===== config.mk =====
export PLATFORM = ihp-sg13g2
export DESIGN_NAME = ra_stack
export DESIGN_NICKNAME = d
export VERILOG_FILES = /design/src/rtl/ra_stack_pkg.sv /design/src/rtl/ra_stack_mem.sv /design/src/rtl/ra_stack.sv
export SDC_FILE = /design/constraint.sdc
export NUM_CORES = 1
export LEC_CHECK = 0
export BUFFER_PORTS_ARGS = -buffer_cell sg13g2_buf_4
export CAP_MARGIN = 20
export CORE_ASPECT_RATIO = 0.75
export CORE_MARGIN = 24
export CORE_UTILIZATION = 64
export DETAILED_ROUTE_END_ITERATION = 6
export PLACE_DENSITY_LB_ADDON = 0.3
export SLEW_MARGIN = 20
export SYNTH_ARGS = -nofsm -noshare
export SYNTH_HDL_FRONTEND = slang
export SYNTH_SLANG_ARGS = --single-unit

===== constraint.sdc =====
create_clock -name clk -period 2.65 [get_ports clk]
set_input_delay 0.1325 -clock clk [delete_from_list [all_inputs] [get_ports clk]]
set_output_delay 0.1325 -clock clk [all_outputs]
set_load 0.01 [all_outputs]

===== src/rtl/ra_stack_pkg.sv =====
// Shared constants and the return-address word type for the return-address stack.
package ra_stack_pkg;
    localparam int RA_WIDTH         = 16;
    localparam int RA_DEPTH_DEFAULT = 8;

    typedef logic [RA_WIDTH-1:0] ra_word_t;
endpackage


===== src/rtl/ra_stack_mem.sv =====
// DEPTH x WIDTH register array: one synchronous write port, one asynchronous read port, no reset.
module ra_stack_mem import ra_stack_pkg::*; #(
    parameter int WIDTH = RA_WIDTH,
    parameter int DEPTH = RA_DEPTH_DEFAULT,
    parameter int PTR_W = $clog2(DEPTH)
) (
    input  logic             clk,
    input  logic             i_we,
    input  logic [PTR_W-1:0] i_waddr,
    input  logic [WIDTH-1:0] i_wdata,
    input  logic [PTR_W-1:0] i_raddr,
    output logic [WIDTH-1:0] o_rdata
);
    logic [WIDTH-1:0] r_mem [DEPTH];

    always_ff @(posedge clk) begin
        if (i_we) begin
            r_mem[i_waddr] <= i_wdata;
        end
    end

    assign o_rdata = r_mem[i_raddr];
endmodule


===== src/rtl/ra_stack.sv =====
// Hardware return-address stack: push on call, pop on return, push+pop replaces the top.
// Define RAS_OVERFLOW_WRAP_EN to make a push while full overwrite the oldest entry instead of dropping.
module ra_stack import ra_stack_pkg::*; #(
    parameter int   WIDTH = $bits(ra_word_t),
    parameter int   DEPTH = RA_DEPTH_DEFAULT,
    localparam int  PTR_W = $clog2(DEPTH)
) (
    input  logic             clk,
    input  logic             reset,
    input  logic             push,
    input  logic             pop,
    input  logic [WIDTH-1:0] ra_in,
    output logic [WIDTH-1:0] ra_out,
    output logic [PTR_W:0]   count,
    output logic             empty,
    output logic             full,
    output logic             overflow_err,
    output logic             underflow_err,
    input  logic             err_clr
);
    localparam logic [PTR_W-1:0] PTR_ONE  = PTR_W'(1);
    localparam logic [PTR_W:0]   CNT_ONE  = (PTR_W+1)'(1);
    localparam logic [PTR_W:0]   CNT_FULL = (PTR_W+1)'(DEPTH);

    logic [PTR_W-1:0] r_top;
    logic [PTR_W:0]   r_count;
    logic             r_ovf;
    logic             r_unf;

    logic             w_empty;
    logic             w_full;
    logic [PTR_W-1:0] w_top_m1;
    logic [PTR_W-1:0] w_top_nxt;
    logic [PTR_W:0]   w_count_nxt;
    logic             w_we;
    logic [PTR_W-1:0] w_waddr;
    logic [WIDTH-1:0] w_rdata;
    logic             w_ovf_set;
    logic             w_unf_set;

    assign w_empty  = (r_count == '0);
    assign w_full   = (r_count == CNT_FULL);
    assign w_top_m1 = r_top - PTR_ONE;

    always_comb begin
        w_we        = 1'b0;
        w_waddr     = r_top;
        w_top_nxt   = r_top;
        w_count_nxt = r_count;
        w_ovf_set   = 1'b0;
        w_unf_set   = 1'b0;
        if (push && !pop) begin
            if (!w_full) begin
                w_we        = 1'b1;
                w_top_nxt   = r_top + PTR_ONE;
                w_count_nxt = r_count + CNT_ONE;
            end else begin
                w_ovf_set   = 1'b1;
`ifdef RAS_OVERFLOW_WRAP_EN
                // Top has wrapped onto the oldest slot, so writing there evicts it.
                w_we        = 1'b1;
                w_top_nxt   = r_top + PTR_ONE;
`endif
            end
        end else if (pop && !push) begin
            if (!w_empty) begin
                w_top_nxt   = w_top_m1;
                w_count_nxt = r_count - CNT_ONE;
            end else begin
                w_unf_set   = 1'b1;
            end
        end else if (push && pop) begin
            w_we = 1'b1;
            if (w_empty) begin
                w_top_nxt   = r_top + PTR_ONE;
                w_count_nxt = CNT_ONE;
            end else begin
                w_waddr     = w_top_m1;
            end
        end
    end

    always_ff @(posedge clk or posedge reset) begin
        if (reset) begin
            r_top   <= '0;
            r_count <= '0;
            r_ovf   <= 1'b0;
            r_unf   <= 1'b0;
        end else begin
            r_top   <= w_top_nxt;
            r_count <= w_count_nxt;
            // A new error on the clearing edge takes priority over the clear.
            r_ovf   <= w_ovf_set | (r_ovf & ~err_clr);
            r_unf   <= w_unf_set | (r_unf & ~err_clr);
        end
    end

    ra_stack_mem #(
        .WIDTH (WIDTH),
        .DEPTH (DEPTH),
        .PTR_W (PTR_W)
    ) u_mem (
        .clk     (clk),
        .i_we    (w_we),
        .i_waddr (w_waddr),
        .i_wdata (ra_in),
        .i_raddr (w_top_m1),
        .o_rdata (w_rdata)
    );

    assign ra_out        = w_empty ? '0 : w_rdata;
    assign count         = r_count;
    assign empty         = w_empty;
    assign full          = w_full;
    assign overflow_err  = r_ovf;
    assign underflow_err = r_unf;
endmodule


* Word-level counts from Yosys, hierarchy flattened
Memories as Yosys holds them, arrays and structs flattened.
Index checks and enable logic that the tools add are counted.
** Word-level totals
- Register bits after elaboration :: 9
- RAM bits :: 128
- Input port bits :: 21
- Output and inout bits :: 24
- Logic and storage cells :: 54
- Memories kept :: 1
** Memory list
- u_mem.r_mem :: words 8, bits a word 16, rd ports 1, clocked after Yosys merged registers in 0, wr ports 1, line ra_stack_mem.sv:14 : logic [WIDTH-1:0] r_mem [DEPTH];
** Cells by class
- Add/sub/neg operators :: 4
- Equality and inequality tests :: 3
- Mux-type cells :: 27
- Bitwise gates (word level) :: 5
- Reductions and logical operators :: 10
** Operator list (count)
- 3-bit two-way mux :: 9
- 4-bit two-way mux :: 6
- 16-bit two-way mux :: 1
- 1-bit two-way mux :: 11
- 3-bit nonzero test :: 2
- 4-bit by 1-bit adder with 4-bit output (second input constant) :: 1
- 4-bit == test (second input constant) :: 1
- 4-bit zero test :: 1
- 4-bit AND reduction :: 1
- 4-bit by 1-bit subtractor with 4-bit output (second input constant) :: 1
- 3-bit by 1-bit adder with 3-bit output (second input constant) :: 1
- 1-bit logical AND :: 3
- 3-bit inequality test (second input constant) :: 1
- 3-bit AND reduction :: 1
- 3-bit by 1-bit subtractor with 3-bit output (second input constant) :: 1
- 1-bit bitwise AND :: 2
- 1-bit zero test :: 2
- 2-bit inequality test (second input constant) :: 1
- 1-bit OR :: 2
- 1-bit inverter :: 1

* Longest topological paths before layout
Gate-level depths: netlist of run 1.
- Depth after elaboration :: 6
- Gate-level depth with buffers :: 8
- Gate-level depth less buffers :: 5

* Cells and area by module
A second synthesis of run 1 with hierarchy kept.
** Unflattened totals
- Cell total of the unflattened synthesis :: 478
- Area total of the unflattened synthesis :: 12368.5 sq um
** By module, submodules not included
- ra_stack_mem :: instances 1, cells an instance 361, area each 10888.2 sq um
- ra_stack :: instances 1, cells an instance 117, area each 1480.3 sq um

* Least setup slack after synthesis of run 1
OpenSTA, ideal clock, no wires.
- Kind :: reg2reg
- Start point :: reg r_count[1], in the netlist count[1]
- End point :: mem u_mem.r_mem[5][10] (netlist bit)
- Library setup time :: 0.122 ns
- Data arrival time :: 1.217 ns
- Required time :: 2.528 ns
- Slack :: 1.311 ns
- Cell stages (with the launch flop) :: 9
- Path through :: dfrbpq_1 buf_4 nor4_2 nand2b_1 mux2_1 nand3_1 buf_4 buf_8 mux2_1
** Between the ends
- Longest elaborated chain between the ends :: 5
- Elaborated cells on any way between the ends :: 10
- Those cells by class :: 1 x eq/ne; 8 x mux; 1 x reduce/logical
** Ends and longest elaborated chain
- start: declaration :: line ra_stack.sv:26 : logic [PTR_W:0] r_count;
- start signal: assignment :: line ra_stack.sv:91 : r_count <= w_count_nxt;
- 4-bit == test / 4-bit zero test (equally long branches) :: line ra_stack.sv:42, ra_stack.sv:41
- 1-bit two-way mux / 3-bit two-way mux (equally long branches)
- 1-bit two-way mux / 3-bit two-way mux (equally long branches) :: line ra_stack.sv:52, ra_stack.sv:72
- 1-bit two-way mux / 3-bit two-way mux (equally long branches) :: line ra_stack_mem.sv:17, ra_stack.sv:65
- 1-bit two-way mux (implied by the code) / 3-bit two-way mux (equally long branches) :: line ra_stack_mem.sv:18, ra_stack.sv:52
- end: declaration :: line ra_stack_mem.sv:14
Several ways; a longest one is shown, not always the timed one.

* Worst setup path after layout of run 1
- Start point :: reg r_top[0]
- End point :: out ra_out[4]
** Between the ends
- Longest elaborated chain between the ends :: 3
** Ends and longest elaborated chain
- start: declaration :: line ra_stack.sv:25 : logic [PTR_W-1:0] r_top;
- start signal: assignment :: line ra_stack.sv:90 : r_top <= w_top_nxt;
- 3-bit by 1-bit subtractor with 3-bit output :: line ra_stack.sv:43 : assign w_top_m1 = r_top - PTR_ONE;
- memory 8 x 16 bit
- 16-bit two-way mux :: line ra_stack.sv:111 : assign ra_out = w_empty ? '0 : w_rdata;
- end: declaration :: line ra_stack.sv:13 : output logic [WIDTH-1:0] ra_out,
No other way between the ends.

==> impl_metrics.yaml, run 1 <==
status:
  outcome: "complete, but fails checks"
  violations: "max-fanout violations"
timing:
  hold_violations: 0
  fin_crit_sh_pct: 83.16
  drv_fanout: 1
  slew_viol_final: 0
  rsz0062_at_grt: "false"
  period_minus_slack_ps: 2204
  setup_slack_ps: 446.2
  fmax_mhz: 453.8
  slew_headroom_pct: 81.57
  max_slew.worst_pin.slew_ps: 462.2
  finalSetupViolCount: 0
  skew_ps: 6.975
  fin_setup_tns_ps: 0
placement:
  io_buffer_count: 44
  place_area_um2: 13250
  place_congestion: 0.5065
  dp_hpwl_um: 15180
  preCtsSetupSlack_ps: 837.4
grt:
  grt_overflow: 0
  use_metal3_pct: 14.01
  grt_pass1_wl_um: 36710
  use_metal2_pct: 24.38
  grt_max_degree: 17
  grtUsagemetal4_pct: 0.6219
  top_usage_layer: "Metal2"
  globalRouteTotalUtil_pct: 9.473
  grt_pass1_vias: 4836
  grt_antenna_before_repair: 0
route:
  routed_via_density: 6.379
  wl_per_cell_um: 33.20
  drt-pass1-iter-count: 5
  wirelength_um: 23510
  ant_nets: 0
  vias: 4516
  drt_iter0_markers: 339
  drc: 0
final_layout:
  antenna_cells: 0
  layout-drive-gt1-share_pct: 13.70
  nets: 722
  fin_area_um2: 15080
  area_growth_pct: 26.34
critical_path:
  worst-r2r-cell-count: 6
  r2r_slack_ps: 750
  crit_path_max_fanout: 8
  r2r-end: "u_mem.r_mem[7][15]"
  cp-start-kind: "register"
  endpoint_kind: "output port"
  cp.required_ps: 2520
  critPathKind: "reg -> out"
  cp_data_arrival_time_ps: 2070
  r2r_start: "count[3]"
synth:
  ys_top_cells_by_count: "137 x dfrbpq_1, 131 x mux2_1, 33 x nand2_1, 32 x mux4_1, 31 x buf_1"
  synth.most_common_cell: "dfrbpq_1"
  yosys-top-cells-area: "dfrbpq_1 56%, mux2_1 20%, mux4_1 10%"
  syn_inst: 476
  synth_top_area_share_pct: 56.22
  synth_area_per_cell_um2: 25.08
  yosysUniqueCellTypes: 27
  yosysTopAreaCell: "dfrbpq_1"
  ys_seq_area_share_pct: 56.22
  synth_area_um2: 11940
  synthFlopType: "dfrbpq_1"
  ys_ff_latch: 137
  yosysWarnings: 1
floorplanning:
  row_count: 30
  die_h_um: 166.3
  ioPinCount: 45
  die_area_um2: 34210
  core_area_um2: 17850
  tapCellCount: 0
  start_util_pct: 66.87
  fp.dieW_um: 205.7
worst_hold_path:
  holdCritStartpoint: "pop"
  hp-class: "in -> reg"
  min_to: "r_top[0]"
  holdPathStages: 3
cts:
  numCtsBuffers: 49
  cts_root_buffer: "buf_8"
  htreeDepth: 5
  cts_tree: "built"
  clkSinkCount: 137
  cts_buffer_depth: 3
  clk_latency_ps: 370
  ctsResizeCount: 0
  clk_pin_slew_ps: 20
power_and_ir_drop:
  p_leak_uw: 0.3206
  powerDensity_nw_per_um2: 670.5
  vdd_drop_max_v: 0.01458
run:
  maxCapViolCount: 0
-- cells by family after synthesis --
group / Yosys count / share of synthesized area, %
buffers and inverters: 61 / 4.878
flip-flops: 137 / 56.22
XOR/XNOR: 6 / 0.7295
AO/OA/AOI/OAI: 32 / 2.522
AND/OR/NAND/NOR: 76 / 5.471
other: 1 / 0.06079
multiplexers: 163 / 30.12
-- metal layers --
metal	part of all wire (%)	vias to the layer above	wire length, um
Metal5	0.31	-	72
Metal4	5.6	10	1308
Metal3	41	203	9754
Metal2	53	2134	12370
Metal1	-	2169	-
-- per-stage QoR --
step / utilization, % / hold WS (ps) / std cells / power [uW]
after detailed placement: 74.23 / 293.5 / 633 / 7437
after floorplan: - / 213.5 / 603 / 6547
after CTS: 84.48 / 15.12 / 708 / 10120
final: 84.48 / 31.97 / 708 / 10110
after global routing: 84.48 / 13.92 / 708 / 10540
after global placement: 74.23 / 282.7 / 633 / 7317
-- timing repair --
| action | 4_1_cts | 5_1_grt |
|---|---|---|
| hold buffers | 17 | 0 |
| setup buffers | 0 | 0 |
| endpoints found under the hold margin | 116 | 0 |
-- placed cells by master, fill, tap and decap left out --
cell type,synthesis,layout
nor2_1,7,7
nand3_1,3,3
buf_4,9,44
or3_1,2,2
dfrbpq_1,137,137
a21o_1,1,1
nor2b_1,7,7
and2_1,2,2
buf_16,0,16
buf_2,11,3
dlygate4sd3_1,0,17
buf_8,4,33
and4_1,1,1
mux4_1,32,32
a21oi_1,21,21
tiehi,1,128
xnor2_1,6,6
nand3b_1,1,1
nand2b_1,6,6
nor3_1,8,8
buf_1,31,38
or2_1,1,1
nor4_1,4,4
a22oi_1,4,4
nor4_2,1,1
o21ai_1,6,6
inv_1,6,15
nand2_1,33,33
mux2_1,131,131
-- where the power goes --
| group | internal (uW) | switching, uW | total (uW) |
|---|---|---|---|
| registers | 4210 | 421 | 4630 |
| clock network | 1800 | 771 | 2570 |
| logic | 1720 | 1200 | 2910 |
| total | 7720 | 2390 | 10100 |
-- cell type report --
type,count,area (um^2)
clock buffer,49,1504
clock inverter,9,48.99
fill,522,2771
inverter,6,32.66
multi-input combinational,277,4638
sequential,137,6711
tie,128,929.0
timing repair buffer,102,1219
-- flip-flops by register name (all words and copies together) (netlist names) --
register and cells:
count 4, overflow_err 1, r_top 3, u_mem.r_mem 128, underflow_err 1
-- worst max-delay path: stages (launching register included) --
cell      delay [ps]
dfrbpq_1         190
buf_1            200
buf_1            260
buf_1            310
nor2_1           160
xnor2_1          170
mux2_1           170
nor2b_1          120
buf_4            120
-- worst max path at each step --
stage                   from            endpoint  slack [ps]  depth (start not counted)
finish              r_top[0]           ra_out[4]         450                          8
global route        r_top[0]           ra_out[4]         280                          8
CTS                 r_top[0]           ra_out[4]         450                          8
detailed placement  count[3]  u_mem.r_mem[7][11]         840                          6
global placement    count[3]   u_mem.r_mem[5][7]         840                          6
floorplan           count[1]  u_mem.r_mem[5][10]        1310                          8
(Power assumes the default switching activity.)
==> inputs of run 2 (changes only) <==
--- a/config.mk
+++ b/config.mk
@@ -9,7 +9,7 @@
 export CAP_MARGIN = 20
 export CORE_ASPECT_RATIO = 0.75
 export CORE_MARGIN = 24
-export CORE_UTILIZATION = 64
+export CORE_UTILIZATION = 54
 export DETAILED_ROUTE_END_ITERATION = 6
 export PLACE_DENSITY_LB_ADDON = 0.3
 export SLEW_MARGIN = 20
==> constraint.sdc (replaced) <==
create_clock -name clk -period 1.84 [get_ports clk]
set_input_delay 0.092 -clock clk [delete_from_list [all_inputs] [get_ports clk]]
set_output_delay 0.092 -clock clk [all_outputs]
set_load 0.01 [all_outputs]
==> run 2 against run 1 <==
Effect of this change:
- the flow still finishes with violations (max-fanout violations)
- combinational power is 42% higher
- core utilization is 13 points lower
- clock skew is 0.73 ps lower
- critical path depth is 2 lower
- critical endpoint is now ra_out[7]
==> impl_metrics.yaml, run 2 (synthesis results as in run 1) <==
timing:
  slew_headroom_pct: 85.04
  period_minus_slack_ps: 1694
  slew_viol_final: 0
  holdWs_ps: 36.40
  drv_fanout: 1
  max_slew.worst_pin.slew_ps: 375.0
  fin_setup_tns_ps: 0
  rsz0062_at_grt: "false"
  skew_ps: 6.249
  fmax_mhz: 590.2
  hold_violations: 0
  finalSetupViolCount: 0
  fin_crit_sh_pct: 92.08
placement:
  io_buffer_count: 44
  place_area_um2: 13320
  place_congestion: 0.4804
  dp_cells: 641
  dp_hpwl_um: 15680
critical_path:
  slowest_stage: "mux4_1"
  endpoint_kind: "output port"
  cp-start-kind: "register"
  r2r_start: "count[3]"
  worst-r2r-cell-count: 6
  path_buf_inv: 3
  cp.required_ps: 1750
  cp_data_arrival_time_ps: 1600
  timing.critical_path.cells: "buf_1 > buf_2 > mux4_1 > nand2_1 > a21oi_1 > buf_4"
  r2r_slack_ps: 190
  crit_family: "buffers and inverters"
  cpPeakStageDelay_ps: 290
  crit_path_max_fanout: 8
  critPathKind: "reg -> out"
  r2r-end: "u_mem.r_mem[0][7]"
final_layout:
  fin_area_um2: 15190
  nets: 732
  largest_reg_flops: 128
  mostFrequentLayoutCell: "dfrbpq_1"
  layout-drive-gt1-share_pct: 14.35
  antenna_cells: 0
  top_register: "u_mem.r_mem"
  filler_cell_count: 864
  area_growth_pct: 27.23
  final_cells: 718
  final_cell_mix: "137 x dfrbpq_1, 131 x mux2_1, 128 x tiehi"
floorplanning:
  row_count: 33
  fp.dieW_um: 219.7
  die_h_um: 176.8
  core_area_um2: 21380
  start_util_pct: 55.85
  ioPinCount: 45
  die_area_um2: 38830
  tapCellCount: 0
route:
  drt-pass1-iter-count: 4
  ant_nets: 0
  metal2_length_um: 11340
  vias: 4256
  drt_iter0_markers: 174
  drc: 0
  wl_metal3_um: 10040
  dr_wl_metal4_um: 381
  wl_per_cell_um: 30.32
  wirelength_um: 21770
  routed_via_density: 5.928
run:
  maxCapViolCount: 0
power_and_ir_drop:
  swShare_pct: 22.80
  vdd_drop_max_v: 0.01075
  p_total_uw: 14430
  powerDensity_nw_per_um2: 950.0
  p_switching_uw: 3291
  p_leak_uw: 0.5211
  clkPwrFrac_pct: 25.5
  seqPwrFrac_pct: 45.9
  p_int_uw: 11140
  combPwrFrac_pct: 28.6
cts:
  cts_setup_buffers: 0
  cts_root_buffer: "buf_8"
  cts_tree: "built"
  clk_pin_slew_ps: 20
  numCtsBuffers: 49
  htreeDepth: 5
  clk_latency_ps: 370
  cts_buffer_depth: 3
  clkSinkCount: 137
grt:
  grt_overflow: 0
  grt_pass1_vias: 4699
  grt_pass1_wl_um: 33960
  globalRouteTotalUtil_pct: 7.719
  grt_max_degree: 17
  grt_antenna_before_repair: 0
worst_hold_path:
  min_to: "r_top[1]"
  hp-class: "in -> reg"
  holdCritStartpoint: "push"
  holdPathStages: 5
status:
  violations: "max-fanout violations"
  outcome: "complete, but fails checks"
-- run 2: cell types whose count changed in the layout (fill, tap and decap cells not counted), sizes merged --
cell	previous run	this run
buf	134	142
dlygate4sd3	17	19
-- run 2: power groups by stage --
stage,sequential [uW],clock [uW],combinational [uW]
floorplan,6400,0,3030
global placement,6610,0,4010
detailed placement,6660,0,4100
CTS,6640,3690,4170
global route,6750,3850,4470
finish,6630,3680,4130
-- run 2: worst max path at each step --
stage | start | end | slack, ps | cells past startpoint
2_1_floorplan | count[1] | u_mem.r_mem[5][10] | 500 | 8
3_3_place_gp | r_top[0] | u_mem.r_mem[4][7] | 300 | 6
3_5_place_dp | count[3] | u_mem.r_mem[0][5] | 220 | 6
4_1_cts | r_top[0] | ra_out[8] | 40 | 6
5_1_grt | r_top[1] | ra_out[7] | 0.8 | 6
6_report | r_top[1] | ra_out[7] | 150 | 6
-- run 2: layout make-up --
class	instances	area [um^2]	share of cell area (%)
timing repair buffer	112	1326	8.731
clock buffer	49	1504	9.902
clock inverter	9	48.99	0.3225
tie	128	929.0	6.116
multi-input combinational	277	4638	30.53
sequential	137	6711	44.18
inverter	6	32.66	0.2150
-- run 2: what timing repair did --
| action | CTS | global route |
|---|---|---|
| gates resized for setup | 2 | 3 |
| setup endpoints to repair | 5 | 5 |
| hold buffers | 19 | 0 |
| hold endpoints to repair | 132 | 0 |
-- run 2: layer usage --
metal   track usage (%)  share of wire (%)
Metal2            18.42                 52
Metal3            12.91                 46
Metal4           0.1372                1.8
Metal5                0                  0
-- run 2: through the flow --
step / util, % / worst slack [ps]
2_1_floorplan: - / 500.8
3_3_place_gp: 62.30 / 297.5
3_5_place_dp: 62.30 / 215.0
4_1_cts: 71.04 / 36.22
5_1_grt: 71.06 / 0.7709
6_report: 71.06 / 145.7
-- run 2: worst reg2reg max path, delay by kind of cell (launching register included) --
kind,cells,stage delay (ps)
and+or+nand+nor,2,510
muxes,2,320
buffers and inverters,1,300
DFF,1,270
xor gates and xnor gates,1,130
